This design was run with a modified .lib file in place of the original IHP SG13G2 PDK's. Gate delays, capacitances and power were changed (see the excerpt below), so these are not the results of the original IHP SG13G2. The PDK's .lef, .gds and wire RC files are unchanged.

**src/rtl/count_job_dispatcher.sv**
```systemverilog
// count_job_dispatcher: queues countdown jobs in a small FIFO, loads each into the
// down-counter and pulses cmpl as it drains. Optional COUNT_JOB_DISPATCHER_CMPL_CNT_EN adds cmpl_cnt.
module count_job_dispatcher #(
    parameter int unsigned NBITS = 3,
    parameter int unsigned DEPTH = 4
) (
    input  logic             clk,
    input  logic             reset_n,
    input  logic             req_val,
    output logic             req_rdy,
    input  logic [NBITS-1:0] req_cnt,
    output logic             ld,
    output logic [NBITS-1:0] ld_cnt,
    input  logic             done,
    output logic             cmpl,
    output logic             busy,
    output logic [7:0]       cmpl_cnt
);
    localparam int unsigned PW = (DEPTH > 1) ? $clog2(DEPTH) : 1;
    localparam int unsigned CW = PW + 1;

    typedef enum logic [1:0] {
        IDLE = 2'd0,
        LOAD = 2'd1,
        RUN  = 2'd2
    } state_e;

    state_e           state_q;
    logic [NBITS-1:0] mem_q [DEPTH];
    logic [PW-1:0]    wr_ptr_q;
    logic [PW-1:0]    rd_ptr_q;
    logic [CW-1:0]    count_q;
    logic             push_c;
    logic             pop_c;
    logic             empty_c;
    logic             full_c;

    assign empty_c = (count_q == '0);
    assign full_c  = (count_q == CW'(DEPTH));
    // A full FIFO refuses even while popping: ready depends on registered state only
    assign push_c  = req_val && !full_c;
    assign pop_c   = (state_q == LOAD);

    assign req_rdy = !full_c;
    assign ld      = (state_q == LOAD);
    assign ld_cnt  = (state_q == LOAD) ? mem_q[rd_ptr_q] : '0;
    assign busy    = (state_q != IDLE);
    assign cmpl    = (state_q == RUN) && done;

    // Job FIFO storage and pointers
    always_ff @(posedge clk or negedge reset_n) begin
        if (!reset_n) begin
            for (int unsigned i = 0; i < DEPTH; i++) begin
                mem_q[i] <= '0;
            end
            wr_ptr_q <= '0;
            rd_ptr_q <= '0;
            count_q  <= '0;
        end else begin
            if (push_c) begin
                mem_q[wr_ptr_q] <= req_cnt;
                wr_ptr_q        <= wr_ptr_q + PW'(1);
            end
            if (pop_c) begin
                rd_ptr_q <= rd_ptr_q + PW'(1);
            end
            count_q <= count_q + CW'(push_c) - CW'(pop_c);
        end
    end

    // Dispatch sequencer; done is only meaningful once a job has been loaded
    always_ff @(posedge clk or negedge reset_n) begin
        if (!reset_n) begin
            state_q <= IDLE;
        end else begin
            case (state_q)
                IDLE: if (!empty_c) state_q <= LOAD;
                LOAD: state_q <= RUN;
                RUN: begin
                    if (done) begin
                        state_q <= empty_c ? IDLE : LOAD;
                    end
                end
                default: state_q <= IDLE;
            endcase
        end
    end

`ifdef COUNT_JOB_DISPATCHER_CMPL_CNT_EN
    logic [7:0] cmpl_cnt_q;

    always_ff @(posedge clk or negedge reset_n) begin
        if (!reset_n) begin
            cmpl_cnt_q <= '0;
        end else if (cmpl) begin
            cmpl_cnt_q <= cmpl_cnt_q + 8'd1;
        end
    end

    assign cmpl_cnt = cmpl_cnt_q;
`else
    assign cmpl_cnt = 8'd0;
`endif

endmodule

```
**config.mk**
```make
export PLATFORM = ihp-sg13g2
export DESIGN_NAME = count_job_dispatcher
export DESIGN_NICKNAME = d
export VERILOG_FILES = /design/src/rtl/count_job_dispatcher.sv
export SDC_FILE = /design/constraint.sdc
export NUM_CORES = 1
export LEC_CHECK = 0
export BUFFER_PORTS_ARGS = -buffer_cell sg13g2_buf_1
export CAP_MARGIN = 30
export CELL_PAD_IN_SITES_DETAIL_PLACEMENT = 2
export CELL_PAD_IN_SITES_GLOBAL_PLACEMENT = 2
export CORE_MARGIN = 20
export CORE_UTILIZATION = 41
export CTS_CLUSTER_DIAMETER = 30
export DETAILED_ROUTE_END_ITERATION = 10
export LIB_FILES = /design/modified/sg13g2_stdcell_typ_1p20V_25C.lib
export PLACE_DENSITY_LB_ADDON = 0.1
export SETUP_SLACK_MARGIN = 0.4
export SYNTH_ARGS = -nofsm -noshare
export SYNTH_HDL_FRONTEND = slang
export SYNTH_SLANG_ARGS = --single-unit
```
**constraint.sdc**
```tcl
create_clock -name clk -period 2.7 [get_ports clk]
set_input_delay 0.54 -clock clk [delete_from_list [all_inputs] [get_ports clk]]
set_output_delay 0.54 -clock clk [all_outputs]
set_load 0.05 [all_outputs]
```
**ihp-sg13g2_excerpts/config.mk**
```make
# From ihp-sg13g2/config.mk (excerpt)
# A value set with ?= is a default, which the design's own settings replace.
export DONT_USE_CELLS += \
sg13g2_lgcp_1 \
sg13g2_sighold \
sg13g2_slgcp_1 \
sg13g2_dfrbp_2
export CORE_MARGIN ?= 17.5
export PLACE_DENSITY ?= 0.65
export MIN_ROUTING_LAYER    ?= Metal2
export MAX_ROUTING_LAYER    ?= Metal5
```
**ihp-sg13g2_excerpts/tech.lef**
```lef
# From ihp-sg13g2/lef/sg13g2_tech.lef (excerpt)
LAYER Metal2
  TYPE ROUTING ;
  DIRECTION VERTICAL ;
  PITCH 0.48 ;
  WIDTH 0.20 ;
END Metal2
LAYER Metal3
  TYPE ROUTING ;
  DIRECTION HORIZONTAL ;
  PITCH 0.42 ;
  WIDTH 0.20 ;
END Metal3
LAYER Metal4
  TYPE ROUTING ;
  DIRECTION VERTICAL ;
  PITCH 0.48 ;
  WIDTH 0.20 ;
END Metal4
LAYER Metal5
  TYPE ROUTING ;
  DIRECTION HORIZONTAL ;
  PITCH 0.42 ;
  WIDTH 0.20 ;
END Metal5
# From ihp-sg13g2/lef/sg13g2_stdcell.lef (excerpt)
SITE CoreSite
  CLASS CORE ;
  SIZE 0.48 BY 3.78 ;
END CoreSite
```
**ihp-sg13g2_excerpts/setRC.tcl**
```tcl
# From ihp-sg13g2/setRC.tcl (excerpt)
# kohm/um and pF/um, for estimates until the routed wires are extracted.
set_layer_rc -layer Metal2 -resistance 2.53519E-03 -capacitance 1.69121E-04
set_layer_rc -layer Metal3 -resistance 1.54329E-03 -capacitance 1.82832E-04
set_layer_rc -layer Metal4 -resistance 6.31424E-04 -capacitance 1.66454E-04
set_layer_rc -layer Metal5 -resistance 6.84051E-04 -capacitance 8.57431E-05
set_wire_rc -signal -resistance 2.07259E-03 -capacitance 1.73072E-04
set_wire_rc -clock -resistance 2.48603E-03 -capacitance 1.44812E-04
```
**ihp-sg13g2_excerpts/modified/cells.lib**
```liberty
/* Modified .lib (not the original IHP SG13G2 values) */
/* Excerpt of the modified library that the flow read. It holds, for a selection of cell families,
   the type with the most instances after synthesis (run 1). It also covers part of the worst setup
   path after layout (run 1). Delay tables are given for some arcs of that path, cut to the rows and
   columns near its slews and loads. The other tables are samples, cut to their first index points.
   Other cells, attributes and tables are omitted. */
/* /design/modified/sg13g2_stdcell_typ_1p20V_25C.lib (modified) */
library (sg13g2_stdcell_typ_1p20V_25C) {
  delay_model : table_lookup;
  capacitive_load_unit (1,pf);
  leakage_power_unit : "1pW";
  time_unit : "1ns";
  voltage_unit : "1V";
  nom_voltage : 1.2;
  power_lut_template (POWER_7x7ds1) {
    variable_1 : input_transition_time;
    variable_2 : total_output_net_capacitance;
  }
  lu_table_template (TIMING_DELAY_7x7ds1) {
    variable_1 : input_net_transition;
    variable_2 : total_output_net_capacitance;
  }
  power_lut_template (passive_POWER_7x1ds1) {
    variable_1 : input_transition_time;
  }
  cell (sg13g2_a21o_1) {
    area : 12.7008;
    cell_leakage_power : 204.202;
    pin (X) {
      direction : "output";
      function : "((A1*A2)+B1)";
      timing () {
        related_pin : "A1";
        timing_sense : positive_unate;
        timing_type : combinational;
        cell_rise (TIMING_DELAY_7x7ds1) {
          index_1 ("0.0186, 0.0966, 0.174");
          index_2 ("0.001, 0.0234");
          values ( \
            "0.0831918, 0.156004", \
            "0.120142, 0.193083", \
            "0.146329, 0.220426" \
          );
        }
      }
    }
    pin (A1) {
      direction : "input";
      capacitance : 0.00328827;
    }
    pin (A2) {
      direction : "input";
      capacitance : 0.00339688;
    }
    pin (B1) {
      direction : "input";
      capacitance : 0.00318427;
    }
  }
  cell (sg13g2_and2_1) {
    area : 9.072;
    cell_leakage_power : 335.768;
    pin (X) {
      direction : "output";
      function : "(A*B)";
      timing () {
        related_pin : "A";
        timing_sense : positive_unate;
        timing_type : combinational;
        cell_rise (TIMING_DELAY_7x7ds1) {
          index_1 ("0.0186, 0.0966");
          index_2 ("0.001, 0.0234, 0.039");
          values ( \
            "0.106076, 0.216131, 0.286056", \
            "0.15758, 0.269192, 0.338995" \
          );
        }
      }
    }
    pin (A) {
      direction : "input";
      capacitance : 0.00381384;
    }
    pin (B) {
      direction : "input";
      capacitance : 0.00380418;
    }
  }
  cell (sg13g2_buf_1) {
    area : 7.2576;
    cell_leakage_power : 309.991;
    pin (X) {
      direction : "output";
      function : "A";
      timing () {
        related_pin : "A";
        timing_sense : positive_unate;
        timing_type : combinational;
        cell_rise (TIMING_DELAY_7x7ds1) {
          index_1 ("0.0186, 0.0966, 0.174, 0.3294");
          index_2 ("0.0234, 0.039, 0.0648, 0.108");
          values ( \
            "0.153369, 0.211325, 0.306989, 0.466789", \
            "0.198473, 0.256524, 0.352038, 0.512082", \
            "0.227136, 0.285076, 0.380751, 0.540581", \
            "0.269596, 0.327427, 0.42267, 0.582313" \
          );
        }
      }
      internal_power () {
        related_pin : "A";
        rise_power (POWER_7x7ds1) {
          index_1 ("0.0186, 0.0966, 0.174");
          index_2 ("0.001, 0.0234, 0.039");
          values ( \
            "0.00337151, 0.00361341, 0.0036072", \
            "0.0032114, 0.00340967, 0.00345499", \
            "0.00323381, 0.00337927, 0.00338435" \
          );
        }
      }
    }
    pin (A) {
      direction : "input";
      capacitance : 0.00301031;
    }
  }
  cell (sg13g2_dfrbpq_1) {
    area : 48.9888;
    cell_leakage_power : 1174.19;
    pin (Q) {
      direction : "output";
      function : "IQ";
      timing () {
        related_pin : "CLK";
        timing_sense : non_unate;
        timing_type : rising_edge;
        cell_rise (TIMING_DELAY_7x7ds1) {
          index_1 ("0.0966, 0.174");
          index_2 ("0.001, 0.0234");
          values ( \
            "0.240415, 0.32203", \
            "0.272244, 0.35371" \
          );
        }
      }
    }
    pin (CLK) {
      direction : "input";
      capacitance : 0.00393295;
      internal_power () {
        rise_power (passive_POWER_7x1ds1) {
          index_1 ("0.0186, 0.0966, 0.174");
          values ( \
            "0.00718042, 0.00692933, 0.00694648" \
          );
        }
      }
    }
    pin (D) {
      direction : "input";
      capacitance : 0.00201586;
    }
    pin (RESET_B) {
      direction : "input";
      capacitance : 0.00722306;
    }
    ff (IQ,IQN) {
      clear : "RESET_B'";
      clocked_on : "CLK";
      next_state : "D";
    }
  }
  cell (sg13g2_inv_1) {
    area : 5.4432;
    cell_leakage_power : 120.966;
    pin (Y) {
      direction : "output";
      function : "!(A)";
    }
    pin (A) {
      direction : "input";
      capacitance : 0.00326889;
    }
  }
  cell (sg13g2_inv_4) {
    area : 10.8864;
    pin (Y) {
      direction : "output";
      function : "!(A)";
      timing () {
        related_pin : "A";
        timing_sense : negative_unate;
        timing_type : combinational;
        cell_rise (TIMING_DELAY_7x7ds1) {
          index_1 ("0.174, 0.3294");
          index_2 ("0.001, 0.0936");
          values ( \
            "0.0596143, 0.251734", \
            "0.0721486, 0.333143" \
          );
        }
      }
    }
    pin (A) {
      direction : "input";
      capacitance : 0.0127921;
    }
  }
  cell (sg13g2_mux2_1) {
    area : 18.144;
    cell_leakage_power : 381.825;
    pin (X) {
      direction : "output";
      function : "(!S*A0)+(S*A1)";
      timing () {
        related_pin : "A0";
        timing_sense : positive_unate;
        timing_type : combinational;
        cell_rise (TIMING_DELAY_7x7ds1) {
          index_1 ("0.0186, 0.0966, 0.174");
          index_2 ("0.001, 0.0234");
          values ( \
            "0.118977, 0.225328", \
            "0.172459, 0.279311", \
            "0.208853, 0.31705" \
          );
        }
      }
      internal_power () {
        related_pin : "S";
        rise_power (POWER_7x7ds1) {
          index_1 ("0.0186, 0.0966");
          index_2 ("0.001, 0.0234");
          values ( \
            "0.00698911, 0.00728217", \
            "0.00691878, 0.00719698" \
          );
        }
      }
    }
    pin (A0) {
      direction : "input";
      capacitance : 0.00286397;
    }
    pin (A1) {
      direction : "input";
      capacitance : 0.00297115;
    }
    pin (S) {
      direction : "input";
      capacitance : 0.00520182;
    }
  }
  cell (sg13g2_nand2_1) {
    area : 7.2576;
    cell_leakage_power : 155.992;
    pin (Y) {
      direction : "output";
      function : "!(A*B)";
    }
    pin (A) {
      direction : "input";
      capacitance : 0.00357855;
    }
    pin (B) {
      direction : "input";
      capacitance : 0.00369287;
    }
  }
  cell (sg13g2_nand2b_1) {
    area : 9.072;
    pin (Y) {
      direction : "output";
      function : "!(!A_N*B)";
      timing () {
        related_pin : "B";
        timing_sense : negative_unate;
        timing_type : combinational;
        cell_fall (TIMING_DELAY_7x7ds1) {
          index_1 ("0.0966, 0.174");
          index_2 ("0.0234, 0.039");
          values ( \
            "0.193161, 0.267774", \
            "0.228656, 0.306987" \
          );
        }
      }
    }
    pin (A_N) {
      direction : "input";
      capacitance : 0.0027803;
    }
    pin (B) {
      direction : "input";
      capacitance : 0.00375146;
    }
  }
  cell (sg13g2_nor2_1) {
    area : 7.2576;
    cell_leakage_power : 116.093;
    pin (Y) {
      direction : "output";
      function : "!(A+B)";
      timing () {
        related_pin : "A";
        timing_sense : negative_unate;
        timing_type : combinational;
        cell_rise (TIMING_DELAY_7x7ds1) {
          index_1 ("0.0186, 0.0966");
          index_2 ("0.001, 0.0234, 0.039");
          values ( \
            "0.0482401, 0.198855, 0.3021", \
            "0.0754522, 0.234646, 0.338239" \
          );
        }
      }
    }
    pin (A) {
      direction : "input";
      capacitance : 0.00377044;
    }
    pin (B) {
      direction : "input";
      capacitance : 0.00361963;
    }
  }
  cell (sg13g2_or2_1) {
    area : 9.072;
    cell_leakage_power : 248.173;
    pin (X) {
      direction : "output";
      function : "(A+B)";
      timing () {
        related_pin : "A";
        timing_sense : positive_unate;
        timing_type : combinational;
        cell_rise (TIMING_DELAY_7x7ds1) {
          index_1 ("0.0186, 0.0966");
          index_2 ("0.001, 0.0234");
          values ( \
            "0.057494, 0.124788", \
            "0.095401, 0.163229" \
          );
        }
      }
    }
    pin (A) {
      direction : "input";
      capacitance : 0.00328344;
    }
    pin (B) {
      direction : "input";
      capacitance : 0.00305517;
    }
  }
  cell (sg13g2_tielo) {
    area : 7.2576;
    cell_leakage_power : 79.8302;
    pin (L_LO) {
      direction : "output";
      function : "0";
    }
  }
  cell (sg13g2_xnor2_1) {
    area : 14.5152;
    cell_leakage_power : 520.028;
    pin (Y) {
      direction : "output";
      function : "!(A^B)";
      timing () {
        related_pin : "A";
        timing_sense : non_unate;
        timing_type : combinational;
        cell_rise (TIMING_DELAY_7x7ds1) {
          index_1 ("0.0186, 0.0966, 0.174");
          index_2 ("0.001, 0.0234");
          values ( \
            "0.055484, 0.190143", \
            "0.0835766, 0.222955", \
            "0.101028, 0.251294" \
          );
        }
      }
    }
    pin (A) {
      direction : "input";
      capacitance : 0.00713967;
    }
    pin (B) {
      direction : "input";
      capacitance : 0.00646215;
    }
  }
}
```
(results with the modified .lib)
# Word level (Yosys, flattened, before mapping)
# Cells that the tools add are included.
totals:
  ff_bits: 21
  inputBits: 7
classes:
  addsub: 4
  order_cmp: 3
  n_eq_ne: 5
  n_mux: 11
  bitwise: 2
  reduce_logical: 8
ops:
  columns: ["operator", "n"]
  rows:
  - ["12-bit bitwise mux", 1]
  - ["3-bit two-way mux", 4]
  - ["3-bit binary-select mux with 2-bit select", 1]
  - ["3-bit demux with 2-bit select", 1]
  - ["3-bit >= comparator, second input constant", 2]
  - ["2-bit inverter with 3-bit output", 2]
  - ["2-bit case mux with 3 select lines", 1]
  - ["2-bit by 1-bit adder with 2-bit output, second input constant", 2]
  - ["2-bit two-way mux", 2]
  - ["2-bit != test, second input constant", 2]
  - ["3-bit by 1-bit adder with 3-bit output", 1]
  - ["3-bit == test, second input constant", 1]
  - ["1-bit logical AND", 3]
  - ["3-bit zero test", 1]
  - ["3-bit by 1-bit < comparator with 1-bit output, second input constant", 1]
  - ["3-bit by 1-bit subtractor with 3-bit output", 1]
  - ["2-bit by 1-bit == test with 1-bit output, second input constant", 1]
  - ["2-bit == test, second input constant", 1]
  - ["2-bit zero test", 1]
  - ["2-bit AND reduction", 1]
  - ["2-bit nonzero test", 1]
  - ["1-bit zero test", 1]
  - ["1-bit two-way mux", 1]

# Depth between registers and ports, before layout
# Gate-level depths: netlist (run 1).
logic_depth:
  depth_word: 6
  mapped_depth: 5
  depth_no_buf: 5

# Least setup slack after synthesis (run 1)
# OpenSTA, ideal clock, no wires.
synth_timing:
  kind: "register to output"
  from: "reg rd_ptr_q[0]"
  to: "out ld_cnt[0]"
  arrival_time_ps: 1073
  t_required_ps: 2160
  slack_ps: 1087
  stages_incl_launch_ff: 3
  cell_sequence: "dfrbpq_1 mux4_1 and2_1"
synth_via:
  elab_chain_cells: 5
synth_rtl:
  columns: ["item", "line", "source"]
  rows:
  - ["start, declared", "31", "logic [PW-1:0] rd_ptr_q;"]
  - ["start signal, assigned", "65", "rd_ptr_q <= rd_ptr_q + PW'(1);"]
  - ["2-bit inverter with 3-bit output (not written as such)", "46", "assign ld_cnt = (state_q == LOAD) ? mem_q[rd_ptr_q] : '0;"]
  - ["3-bit binary-select mux with 2-bit select", "46", null]
  - ["3-bit two-way mux (not written as such) (2 in series)", "46", null]
  - ["3-bit two-way mux", "46", null]
  - ["end, declared", "13", "output logic [NBITS-1:0] ld_cnt,"]
# Every way passes these cells. The select of a mux whose other input is x is not followed.

# Worst setup path after layout (run 1)
layout_timing:
  from: "reg state_q[0]"
  to: "out ld"
layout_via:
  elab_chain_cells: 1
layout_rtl:
  columns: ["item", "line", "source"]
  rows:
  - ["start, declared", "28", "state_e state_q;"]
  - ["start signal, assigned", "81", "state_q <= empty_c ? IDLE : LOAD;"]
  - ["2-bit by 1-bit == test with 1-bit output", "45", "assign ld = (state_q == LOAD);"]
  - ["end, declared", "12", "output logic ld,"]
# Every way passes these cells.

# Cells and area after synthesis (run 1), for the excerpt's cell types
synth_cells_by_type:
  columns: ["cell_type", "n", "total_area_um2"]
  rows:
  - ["dfrbpq_1", 21, 1028.8]
  - ["mux2_1", 12, 217.7]
  - ["buf_1", 8, 58.1]
  - ["and2_1", 5, 45.4]
  - ["xnor2_1", 4, 58.1]
  - ["nor2_1", 4, 29.0]
  - ["inv_1", 4, 21.8]
  - ["nand2_1", 3, 21.8]
  - ["a21o_1", 2, 25.4]
  - ["nand2b_1", 2, 18.1]
  - ["inv_4", 1, 10.9]
  - ["or2_1", 1, 9.1]
  - ["tielo", 1, 7.3]
  - ["other types (15)", 20, 326.6]
  - ["all cells", 88, 1877.9]

# Cell delays on the worst setup path of the routed design (run 1)
# Extracted parasitics: loads include the wires, and delays are computed at the effective capacitance, not at the whole load.
layout_path_start:
  kind: "register to output"
  launch_clock_arrival_ns: 0.3022
layout_arcs:
  columns: ["cell_type", "arc", "edge_in_out", "wire_delay_in_ns", "input_transition_ns", "fanout", "output_load_pF", "cell_delay_ns", "out_arrival_ns"]
  rows:
  - ["dfrbpq_1", "CLK->Q", "rise->rise", 0.0000, 0.1038, 4, 0.0197, 0.3115, 0.6136]
  - ["nand2b_1", "B->Y", "rise->fall", 0.0003, 0.1087, 3, 0.0319, 0.2394, 0.8533]
  - ["inv_4", "A->Y", "fall->rise", 0.0005, 0.2220, 5, 0.0297, 0.1293, 0.9831]
  - ["buf_1", "A->X", "rise->rise", 0.0003, 0.1069, 6, 0.0369, 0.2522, 1.2357]
  - ["buf_1", "A->X", "rise->rise", 0.0001, 0.2073, 1, 0.0540, 0.3491, 1.5849]
layout_path_end:
  arrival_time_ns: 1.5858
  t_required_ns: 2.1600
  slack_ns: 0.5742

(results with the modified .lib)
==> insert_results.sql, run 1 <==
INSERT INTO impl_metrics (metric_group, metric, value, unit) VALUES
('place', 'place_congestion', '0.513', ''),
('finish', 'post_route_cells_drive_above_1_share', '12.5', '%'),
('global_routing', 'antenna_violations_before_repair', '0', ''),
('global_routing', 'grtUsagemetal2', '9.83', '%'),
('critical_path', 'critical_path_peak_fanout', '6', ''),
('status', 'status', 'finished clean', ''),
('finish', 'antenna-diode-count', '0', ''),
('global_routing', 'globalRoute.busiestLayer', 'Metal2', ''),
('critical_path', 'end_kind', 'output pin', ''),
('finish', 'register_area', '1030', 'µm²'),
('floorplan', 'fp.coreArea', '4320', 'µm²'),
('drt', 'drt_drc_violations_left', '0', ''),
('drt', 'routedWlPerCell', '28.9', 'µm'),
('global_routing', 'first_global_vias', '805', ''),
('clock_tree', 'clock_tree.root_cell', 'sg13g2_buf_2', ''),
('finish', 'area_delta_synth_final', '10.0', '%'),
('global_routing', 'grt_util_metal4', '0', '%'),
('sta', 'final-setup-viol-count', '0', ''),
('place', 'number_of_port_buffers', '13', ''),
('synthesis', 'synthesis.area', '1880', 'µm²'),
('finish', 'final_nets', '118', ''),
('clock_tree', 'clock_tree.buffer_depth', '2', ''),
('floorplan', 'placementRows', '17', ''),
('sta', 'tns', '0', 'ns'),
('global_routing', 'grt_start_max_net_pins', '8', ''),
('power', 'irDropWorstVdd', '3930', 'µV'),
('clock_tree', 'total_clock_buffers_created_by_cts', '5', ''),
('floorplan', 'floorplan.die_area', '11600', 'µm²'),
('finish', 'layout.filler_cells', '274', ''),
('sta', 'slew_at_the_pin_closest_to_its_max_slew_limit', '0.354', 'ns'),
('clock_tree', 'cts_setup_buffers', '0', ''),
('sta', 'drv_slew', '0', ''),
('power', 'power_density', '500', 'nW/µm²'),
('floorplan', 'top_level_ports', '22', ''),
('sta', 'rsz0062_at_grt', 'false', ''),
('synthesis', 'distinct_cells_synth', '28', ''),
('drt', 'antenna_violating_nets_post_route', '0', ''),
('drt', 'totalWireLength', '3240', 'µm'),
('drt', 'routed_via_density', '5.96', ''),
('critical_path', 'worstPathArrival', '1.59', 'ns'),
('global_routing', 'grt.metal3_usage', '7.67', '%'),
('power', 'leakage', '221', 'nW'),
('floorplan', 'initial_utilization', '43.5', '%'),
('global_routing', 'global_route.overflow_total', '0', ''),
('drt', 'detailedRoute.firstIterationViolations', '17', ''),
('clock_tree', 'cts_num_sinks', '21', ''),
('global_routing', 'grt_pass1_wl', '5150', 'µm'),
('sta', 'max_freq', '470', 'MHz'),
('place', 'half_perimeter_wire_length_after_placement', '2540', 'µm'),
('clock_tree', 'ctsHtreeMaxLevel', '2', ''),
('critical_path', 'critPathKind', 'flip-flop to output pin', ''),
('sta', 'worst_slew_margin_rel', '85.9', '%'),
('sta', 'final.period_utilization', '78.7', '%'),
('synthesis', 'synth_warnings', '1', ''),
('sta', 'finalHoldViolations', '0', ''),
('critical_path', 'setup.worst_path.start_class', 'flip-flop', ''),
('clock_tree', 'cts_tree', 'built', ''),
('critical_path', 'worst_ep_required_time', '2.16', 'ns'),
('clock_tree', 'cts_hold_repair.buffers', '0', ''),
('sta', 'fanout_violations', '0', ''),
('floorplan', 'floorplan.die.height', '108', 'µm'),
('clock_tree', 'clkLatencyLatePin', '0.31', 'ns'),
('clock_tree', 'ctsResizeCount', '0', ''),
('finish', 'area_used_by_multi_input_combinational_logic', '751', 'µm²'),
('flow_run', 'total_of_max_cap_violations', '0', ''),
('clock_tree', 'clk_transition_reported_paths', '0.10', 'ns'),
('sta', 'worst_clock_skew', '0.0109', 'ns'),
('drt', 'via_count', '668', ''),
('floorplan', 'die_w', '108', 'µm'),
('sta', 'layout_min_cycle_time', '2.13', 'ns'),
('global_routing', 'grt.total_usage', '4.32', '%'),
('synthesis', 'post_synth.cell_area_avg', '21.3', 'µm²'),
('floorplan', 'n_tap_cell', '0', ''),
('synthesis', 'synth_seq_area_share', '54.8', '%'),
('drt', 'drtPass1Iterations', '2', ''),
('synthesis', 'synthCells', '88', ''),
('sta', 'holdWs', '0.400', 'ns'),
('worst_hold_path', 'timing.hold.worst.class', 'flip-flop to flip-flop', ''),
('synthesis', 'postSynthRegisterBits', '21', '');
-- metal layers --
layer / routed length, µm / up-vias
Metal3: 1650 / 0
Metal2: 1600 / 313
Metal4: 0 / 0
Metal5: 0 / -
Metal1: - / 355
-- cells in the final DEF, fill, tap and decap left out, types with 2 or more instances in the layout --
cell	count
sg13g2_nor2b_1	2
sg13g2_xnor2_1	4
sg13g2_inv_1	4
sg13g2_and2_1	5
sg13g2_nand2_1	3
sg13g2_tielo	8
sg13g2_nor2_1	4
sg13g2_a21oi_1	2
sg13g2_nand2b_1	2
sg13g2_dfrbpq_1	21
sg13g2_a21o_1	2
sg13g2_mux2_1	12
sg13g2_buf_1	17
sg13g2_xor2_1	2
sg13g2_buf_2	8
sg13g2_mux4_1	3
-- final timing paths --
path,end,slack [ns],cells past startpoint,start
setup / recovery,ld,0.57,4,state_q[0]
hold / removal,state_q[0],0.40,1,state_q[0]
setup reg to reg,count_q[1],1.17,6,state_q[0]
hold reg to reg,state_q[0],0.40,1,state_q[0]
max in group asynchronous,mem_q[0],1.58,2,reset_n
min in group asynchronous,mem_q[5],0.65,1,reset_n
-- cells in the mapped netlist --
cell type / number / area share [%]
sg13g2_a21o_1: 2 / 1.4
sg13g2_a21oi_1: 2 / 0.97
sg13g2_a21oi_2: 1 / 0.77
sg13g2_a221oi_1: 1 / 0.77
sg13g2_a22oi_1: 1 / 0.58
sg13g2_and2_1: 5 / 2.4
sg13g2_and2_2: 1 / 0.58
sg13g2_and4_1: 1 / 0.77
sg13g2_buf_1: 8 / 3.1
sg13g2_dfrbpq_1: 21 / 55
sg13g2_inv_1: 4 / 1.2
sg13g2_inv_4: 1 / 0.58
sg13g2_mux2_1: 12 / 12
sg13g2_mux4_1: 3 / 6.1
sg13g2_nand2_1: 3 / 1.2
sg13g2_nand2b_1: 2 / 0.97
sg13g2_nand3_1: 1 / 0.48
sg13g2_nand3b_1: 1 / 0.68
sg13g2_nand4_1: 1 / 0.58
sg13g2_nor2_1: 4 / 1.5
sg13g2_nor2_2: 1 / 0.58
sg13g2_nor2b_1: 2 / 0.97
sg13g2_nor3_2: 1 / 0.87
sg13g2_nor4_2: 1 / 1.2
sg13g2_or2_1: 1 / 0.48
sg13g2_tielo: 1 / 0.39
sg13g2_xnor2_1: 4 / 3.1
sg13g2_xor2_1: 2 / 1.5
-- sequential cells by signal, summed over array words and instances, names as in the netlist --
name,flops
mem_q,12
count_q,3
rd_ptr_q,2
state_q,2
wr_ptr_q,2
-- where the power goes --
group	switching (W)	internal [W]	total (W)
logic	0.000229	0.000168	0.000397
registers	0.000102	0.000413	0.000514
clock network	0.0000870	0.0000342	0.000121
total	0.000418	0.000615	0.00103
-- critical path, stage by stage (launching register included) --
cell and delay [ns]:
sg13g2_dfrbpq_1 0.31, sg13g2_nand2b_1 0.24, sg13g2_inv_4 0.13, sg13g2_buf_1 0.25, sg13g2_buf_1 0.35
-- cells by family after synthesis --
logic type             share of synthesized area (%)
other                                          0.386
flip-flops                                      54.8
AO/OA/AOI/OAI                                   4.44
XOR/XNOR                                        4.64
AND/OR/NAND/NOR                                 13.2
multiplexers                                    17.7
buffers and inverters                           4.83
-- through the flow --
stage | cells | utilization [%] | worst slack, ns | instance area, µm² | total power (W)
after floorplan | 95 | - | 1.09 | 1930 | 0.000828
after global placement | 104 | 46.2 | 0.919 | 1990 | 0.000916
after detailed placement | 104 | 46.2 | 0.927 | 1990 | 0.000926
after CTS | 112 | 47.9 | 0.552 | 2070 | 0.00104
after global routing | 112 | 47.9 | 0.436 | 2070 | 0.00110
final | 112 | 47.9 | 0.574 | 2070 | 0.00103
-- final cells by class --
cell class / count / area share, %
Inverter: 5 / 1.58
Tie cell: 8 / 2.81
Multi-Input combinational cell: 53 / 36.3
Sequential cell: 21 / 49.8
Timing Repair Buffer: 17 / 5.97
Clock buffer: 8 / 3.51
Note: power is estimated with default switching activity, not from simulation.
==> run 2: changes to the inputs <==
Settings changed: CORE_UTILIZATION 41 to 34.
Clock period 2.7 ns to 1.7 ns, I/O delays scaled along.
(results with the modified .lib)
==> run 2 against run 1 <==
  * The flow now finishes with violations (negative setup slack)
  * Wire length up 14%
  * Sequential share of layout area down 6.5 points
  * Via count up 7.0%
  * Register-to-register slack worse by 0.95 ns
  * Worst setup slack worse by 0.59 ns
  * Utilization down 0.17 points
  * Sequential power up 60%
  * Design area up 16%
  * Sequential cell count unchanged
  * Hold slack worse by 0.024 ns
  * Clock skew down 0.0050 ns
  * First-iteration DRC count up 120%
  * Highest routed layer is now Metal4
==> insert_results.sql, run 2 (synthesized netlist as in run 1, its figures left out) <==
INSERT INTO impl_metrics (metric_group, metric, value, unit) VALUES
('critical_path', 'setup.worst_path.start_class', 'flip-flop', ''),
('clock_tree', 'total_clock_buffers_created_by_cts', '5', ''),
('clock_tree', 'cts_tree', 'built', ''),
('critical_path', 'critPathKind', 'flip-flop to output pin', ''),
('power', 'power.share.combinational', '44.6', '%'),
('global_routing', 'grt_pass1_wl', '5620', 'µm'),
('global_routing', 'grt_start_max_net_pins', '9', ''),
('clock_tree', 'clock_tree.root_cell', 'sg13g2_buf_4', ''),
('drt', 'via_count', '715', ''),
('global_routing', 'grt.total_usage', '4.24', '%'),
('power', 'leakage', '279', 'nW'),
('floorplan', 'floorplan.die.height', '114', 'µm'),
('floorplan', 'placementRows', '18', ''),
('clock_tree', 'ctsHtreeMaxLevel', '2', ''),
('finish', 'finish.instance_area', '2400', 'µm²'),
('drt', 'routedWlPerCell', '30.1', 'µm'),
('place', 'placed_area', '2030', 'µm²'),
('sta', 'worst_slew_margin_rel', '84.6', '%'),
('floorplan', 'fp.coreArea', '5030', 'µm²'),
('power', 'share_clk_of_total_power', '12.4', '%'),
('power', 'power_density', '796', 'nW/µm²'),
('sta', 'rsz0062_at_grt', 'true', ''),
('floorplan', 'floorplan.die_area', '13100', 'µm²'),
('clock_tree', 'clk_transition_reported_paths', '0.07', 'ns'),
('status', 'violations_in_the_final_reports', 'negative setup slack', ''),
('sta', 'final_critical_path_setup_slack', '-0.0115', 'ns'),
('drt', 'totalWireLength', '3710', 'µm'),
('clock_tree', 'cts_num_sinks', '21', ''),
('finish', 'antenna-diode-count', '0', ''),
('finish', 'largest_reg_flops', '12', ''),
('floorplan', 'initial_utilization', '37.3', '%'),
('drt', 'antenna_violating_nets_post_route', '0', ''),
('place', 'number_of_port_buffers', '13', ''),
('sta', 'slew_at_the_pin_closest_to_its_max_slew_limit', '0.386', 'ns'),
('finish', 'finalCoreUtilization', '47.7', '%'),
('sta', 'holdWs', '0.376', 'ns'),
('power', 'switching_share', '39.7', '%'),
('clock_tree', 'cts_hold_repair.buffers', '0', ''),
('flow_run', 'total_of_max_cap_violations', '0', ''),
('global_routing', 'first_global_vias', '801', ''),
('power', 'share_seq_of_total_power', '43.0', '%'),
('floorplan', 'top_level_ports', '22', ''),
('power', 'switching_power', '0.000757', 'W'),
('clock_tree', 'clock_tree.buffer_depth', '2', ''),
('place', 'half_perimeter_wire_length_after_placement', '2510', 'µm'),
('power', 'irDropWorstVdd', '5680', 'µV'),
('drt', 'detailedRoute.firstIterationViolations', '37', ''),
('status', 'status', 'finished with violations', ''),
('clock_tree', 'clkLatencyLatePin', '0.29', 'ns'),
('critical_path', 'end_kind', 'output pin', ''),
('finish', 'layout_common_cells', 'sg13g2_dfrbpq_1 (16), sg13g2_buf_1 (16), sg13g2_mux2_1 (12)', ''),
('global_routing', 'global_route.overflow_total', '0', ''),
('critical_path', 'worstPathArrival', '1.37', 'ns'),
('global_routing', 'antenna_violations_before_repair', '0', ''),
('sta', 'drv_slew', '0', ''),
('power', 'power_report.internal_total', '0.00115', 'W'),
('sta', 'final.period_utilization', '101', '%'),
('finish', 'final_nets', '129', ''),
('sta', 'max_freq', '584', 'MHz'),
('worst_hold_path', 'timing.hold.worst.class', 'input port to flip-flop', ''),
('finish', 'regMostFlops', 'mem_q', ''),
('drt', 'drt_drc_violations_left', '0', ''),
('critical_path', 'critical_path_peak_fanout', '5', ''),
('critical_path', 'worst_ep_required_time', '1.36', 'ns'),
('finish', 'area_delta_synth_final', '27.7', '%'),
('drt', 'routed_via_density', '5.81', ''),
('drt', 'drtPass1Iterations', '4', ''),
('place', 'place_congestion', '0.504', ''),
('finish', 'layout.filler_cells', '318', ''),
('sta', 'final-setup-viol-count', '1', ''),
('sta', 'finalHoldViolations', '0', ''),
('finish', 'layout_top_registers', 'mem_q x12, count_q x3', ''),
('finish', 'post_route_cells_drive_above_1_share', '32.5', '%'),
('floorplan', 'n_tap_cell', '0', ''),
('sta', 'fanout_violations', '0', ''),
('sta', 'worst_clock_skew', '0.00594', 'ns'),
('floorplan', 'die_w', '114', 'µm'),
('sta', 'layout_min_cycle_time', '1.71', 'ns');
run 2: cell types whose count changed in the layout (fill, tap and decap cells not counted), sizes merged:
cell,previous run,this run
buf,25,36
run 2: power groups by stage:
stage	clock, W	combinational [W]	sequential (W)
after floorplan	0	0.000536	0.000791
after global placement	0	0.000639	0.000835
after detailed placement	0	0.000645	0.000842
after CTS	0.000241	0.000754	0.000825
after global routing	0.000262	0.000922	0.000845
final	0.000236	0.000851	0.000822
run 2: through the flow:
step	std cells	setup WS, ns	total power [W]	TNS (ns)
floorplan	95	0.354	0.00133	0
global placement	103	0.122	0.00147	0
detailed placement	103	0.125	0.00149	0
CTS	118	0.00106	0.00182	0
global route	123	-0.0868	0.00203	-0.168
finish	123	-0.0115	0.00191	-0.0115
run 2: final cells by class:
type / instances / area (µm²) / share of cell area (%)
flip-flops and latches: 21 / 1040 / 43.3
clock buffers: 8 / 99.8 / 4.16
inverters: 5 / 34.5 / 1.44
tie cells: 8 / 58.1 / 2.42
repair buffers: 28 / 396 / 16.5
multi-input cells: 53 / 773 / 32.2
run 2: worst max-delay path, stage by stage (launching register included):
cell and delay, ns:
sg13g2_dfrbpq_2 0.33, sg13g2_mux4_1 0.42, sg13g2_and2_2 0.20, sg13g2_buf_8 0.13
run 2: final timing paths:
check	from	end	slack, ns	cells past startpoint
min	done	state_q[0]	0.38	3
max	rd_ptr_q[0]	ld_cnt[0]	-0.01	3
min in group asynchronous	reset_n	count_q[0]	0.62	1
max reg2reg	count_q[2]	mem_q[9]	0.22	4
max in group asynchronous	reset_n	mem_q[0]	0.90	2
min reg2reg	state_q[0]	state_q[0]	0.38	1
run 2: timing repair:
| item | 4_1_cts | 5_1_grt |
|---|---|---|
| cloned | 0 | 0 |
| setup buffers | 7 | 5 |
| resized for setup | 21 | 11 |
| pin swaps | 4 | 1 |
| endpoints found under the setup margin | 21 | 22 |
run 2: layer usage:
metal / track usage [%] / up-vias / wire, µm
Metal5: 0 / - / 0
Metal4: 0 / 0 / 25
Metal3: 6.87 / 6 / 1660
Metal2: 10.5 / 332 / 2020
Metal1: - / 377 / -
==> run 3: changes to the inputs <==
Settings changed: CORE_ASPECT_RATIO from default to 1.1, REMOVE_ABC_BUFFERS from default to 1.
(results with the modified .lib)
==> run 3 against run 2 <==
  * Critical path type unchanged
  * First-iteration DRC count is 11% lower
  * Die area hardly changed
  * Register-to-register slack better by 0.04 ns
  * Maximum frequency is 4.2% higher
  * The run now ends clean
  * Cell count is 3.3% higher
  * Global-route usage is 0.20 points lower
  * Sequential cell count stayed put
==> insert_results.sql, run 3 (synthesized netlist as in run 1, its figures left out) <==
INSERT INTO impl_metrics (metric_group, metric, value, unit) VALUES
('status', 'status', 'finished clean', ''),
('clock_tree', 'clk_transition_reported_paths', '0.07', 'ns'),
('finish', 'post_route_cells_drive_above_1_share', '29.1', '%'),
('finish', 'layout.filler_cells', '323', ''),
('worst_hold_path', 'hold_depth', '3', ''),
('floorplan', 'initial_utilization', '37.1', '%'),
('critical_path', 'worstPathArrival', '1.30', 'ns'),
('place', 'numPlacedInstances', '107', ''),
('finish', 'final_nets', '133', ''),
('sta', 'slew_at_the_pin_closest_to_its_max_slew_limit', '0.308', 'ns'),
('clock_tree', 'total_clock_buffers_created_by_cts', '5', ''),
('drt', 'via_count', '717', ''),
('finish', 'layout_top_registers', 'mem_q x12, count_q x3', ''),
('power', 'power_density', '783', 'nW/µm²'),
('worst_hold_path', 'timing.hold.worst.start', 'done', ''),
('drt', 'drtPass1Iterations', '4', ''),
('critical_path', 'critical_path_peak_fanout', '4', ''),
('critical_path', 'timing.critical_path.buf_inv', '1', ''),
('critical_path', 'regToRegStartpoint', 'state_q[1]', ''),
('critical_path', 'slowest_delay', '0.39', 'ns'),
('clock_tree', 'ctsHtreeMaxLevel', '2', ''),
('global_routing', 'grt_pass1_wl', '5660', 'µm'),
('global_routing', 'grt.metal3_usage', '6.11', '%'),
('drt', 'drt_drc_violations_left', '0', ''),
('power', 'irDropWorstVdd', '4350', 'µV'),
('floorplan', 'fp.coreArea', '5070', 'µm²'),
('floorplan', 'floorplan.die_area', '13100', 'µm²'),
('sta', 'worst_clock_skew', '0.00441', 'ns'),
('floorplan', 'top_level_ports', '22', ''),
('clock_tree', 'clock_tree.buffer_depth', '2', ''),
('sta', 'drv_slew', '0', ''),
('critical_path', 'end_kind', 'output pin', ''),
('sta', 'max_freq', '609', 'MHz'),
('floorplan', 'die_w', '111', 'µm'),
('finish', 'layout.cells.most_common', 'sg13g2_buf_1', ''),
('critical_path', 'critPathKind', 'flip-flop to output pin', ''),
('drt', 'detailedRoute.firstIterationViolations', '33', ''),
('floorplan', 'floorplan.die.height', '118', 'µm'),
('sta', 'final-setup-viol-count', '0', ''),
('clock_tree', 'cts_num_sinks', '21', ''),
('finish', 'regMostFlops', 'mem_q', ''),
('drt', 'totalWireLength', '3540', 'µm'),
('critical_path', 'setup.worst_path.start_class', 'flip-flop', ''),
('finish', 'layout_common_cells', 'sg13g2_buf_1 (20), sg13g2_dfrbpq_1 (15), sg13g2_mux2_1 (12)', ''),
('flow_run', 'total_of_max_cap_violations', '0', ''),
('critical_path', 'r2r-end', 'count_q[1]', ''),
('global_routing', 'antenna_violations_before_repair', '0', ''),
('finish', 'layout.cells.non_filler', '127', ''),
('floorplan', 'n_tap_cell', '0', ''),
('worst_hold_path', 'hold_path_end', 'state_q[0]', ''),
('worst_hold_path', 'timing.hold.worst.class', 'input port to flip-flop', ''),
('sta', 'rsz0062_at_grt', 'true', ''),
('drt', 'routedWlPerCell', '27.9', 'µm'),
('place', 'half_perimeter_wire_length_after_placement', '2570', 'µm'),
('drt', 'routed_via_density', '5.65', ''),
('critical_path', 'critical_path.top_delay_family', 'multiplexers', ''),
('critical_path', 'worst_ep_required_time', '1.36', 'ns'),
('global_routing', 'grt_util_metal4', '0', '%'),
('finish', 'antenna-diode-count', '0', ''),
('sta', 'layout_min_cycle_time', '1.64', 'ns'),
('global_routing', 'grt.total_usage', '4.04', '%'),
('clock_tree', 'clkLatencyLatePin', '0.28', 'ns'),
('place', 'place_congestion', '0.490', ''),
('sta', 'fanout_violations', '0', ''),
('finish', 'finalCoreUtilization', '46.2', '%'),
('global_routing', 'grtUsagemetal2', '10.6', '%'),
('sta', 'final.period_utilization', '96.6', '%'),
('finish', 'area_delta_synth_final', '24.5', '%'),
('clock_tree', 'cts_tree', 'built', ''),
('critical_path', 'critical_path_cell_count', '3', ''),
('finish', 'largest_reg_flops', '12', ''),
('floorplan', 'placementRows', '19', ''),
('sta', 'finalHoldViolations', '0', ''),
('place', 'number_of_port_buffers', '13', ''),
('critical_path', 'worst_case_reg_to_reg_path_depth', '7', ''),
('global_routing', 'globalRoute.busiestLayer', 'Metal2', ''),
('global_routing', 'first_global_vias', '811', ''),
('clock_tree', 'clock_tree.root_cell', 'sg13g2_buf_4', ''),
('critical_path', 'critical_path.cell_chain', 'mux4_1 -> and2_1 -> buf_8', ''),
('global_routing', 'grt_start_max_net_pins', '8', ''),
('power', 'leakage', '279', 'nW'),
('critical_path', 'worst-r2r-setup-slack', '0.26', 'ns'),
('drt', 'antenna_violating_nets_post_route', '0', ''),
('sta', 'worst_slew_margin_rel', '87.7', '%'),
('critical_path', 'critical-path-slowest-cell', 'sg13g2_mux4_1', ''),
('global_routing', 'global_route.overflow_total', '0', '');
[run 3: cell count changes in the layout (fill, tap and decap cells not counted), sizes merged]
cell,previous run,this run
buf,36,40
[run 3: worst register-to-register path, stage delays in order (launching register included)]
cell             delay [ns]
sg13g2_dfrbpq_1        0.28
sg13g2_nand2b_2        0.18
sg13g2_inv_4           0.09
sg13g2_buf_2           0.16
sg13g2_buf_2           0.15
sg13g2_xnor2_1         0.12
sg13g2_nand2b_1        0.08
sg13g2_and4_1          0.23
[run 3: through the flow]
stage	power, W	TNS, ns	instance area [µm²]	hold slack [ns]	setup WS [ns]
3_5_place_dp	0.00148	0	2020	0.368	0.144
3_3_place_gp	0.00147	0	2020	0.366	0.152
6_report	0.00183	0	2340	0.349	0.0576
5_1_grt	0.00195	-0.00381	2340	0.383	-0.00381
4_1_cts	0.00182	0	2300	0.357	0.0705
2_1_floorplan	0.00131	0	1870	0.334	0.287
[run 3: layout make-up]
class	count	area (µm²)	share of cell area (%)
clock buffer	8	99.8	4.27
inverter	5	38.1	1.63
multi-input combinational	53	766	32.7
sequential	21	1040	44.5
tie	8	58.1	2.48
timing repair buffer	32	337	14.4
[run 3: how the worst max path moves through the flow]
stage,from,slack [ns],end
2_1_floorplan,rd_ptr_q[0],0.29,ld_cnt[0]
6_report,rd_ptr_q[0],0.06,ld_cnt[0]
3_5_place_dp,rd_ptr_q[0],0.14,ld_cnt[1]
4_1_cts,rd_ptr_q[0],0.07,ld_cnt[1]
3_3_place_gp,rd_ptr_q[0],0.15,ld_cnt[2]
5_1_grt,rd_ptr_q[0],-0.004,ld_cnt[1]
[run 3: where the power goes]
group          switching (W)  total [W]  internal, W
Clock               0.000143   0.000227    0.0000838
Sequential          0.000144   0.000813     0.000669
Combinational       0.000436   0.000791     0.000355
[run 3: repair_timing]
action,in CTS,in global routing
hold buffers,0,0
gates resized for setup,25,6
setup buffers,11,1
endpoints found under the setup margin,22,22
hold endpoints to repair,0,0
pin swaps,3,2
[run 3: per-layer routing]
metal / vias to the layer above / routed length (µm)
Metal3: 6 / 1530
Metal5: - / 6
Metal4: 2 / 4
Metal2: 322 / 2000
Metal1: 387 / -
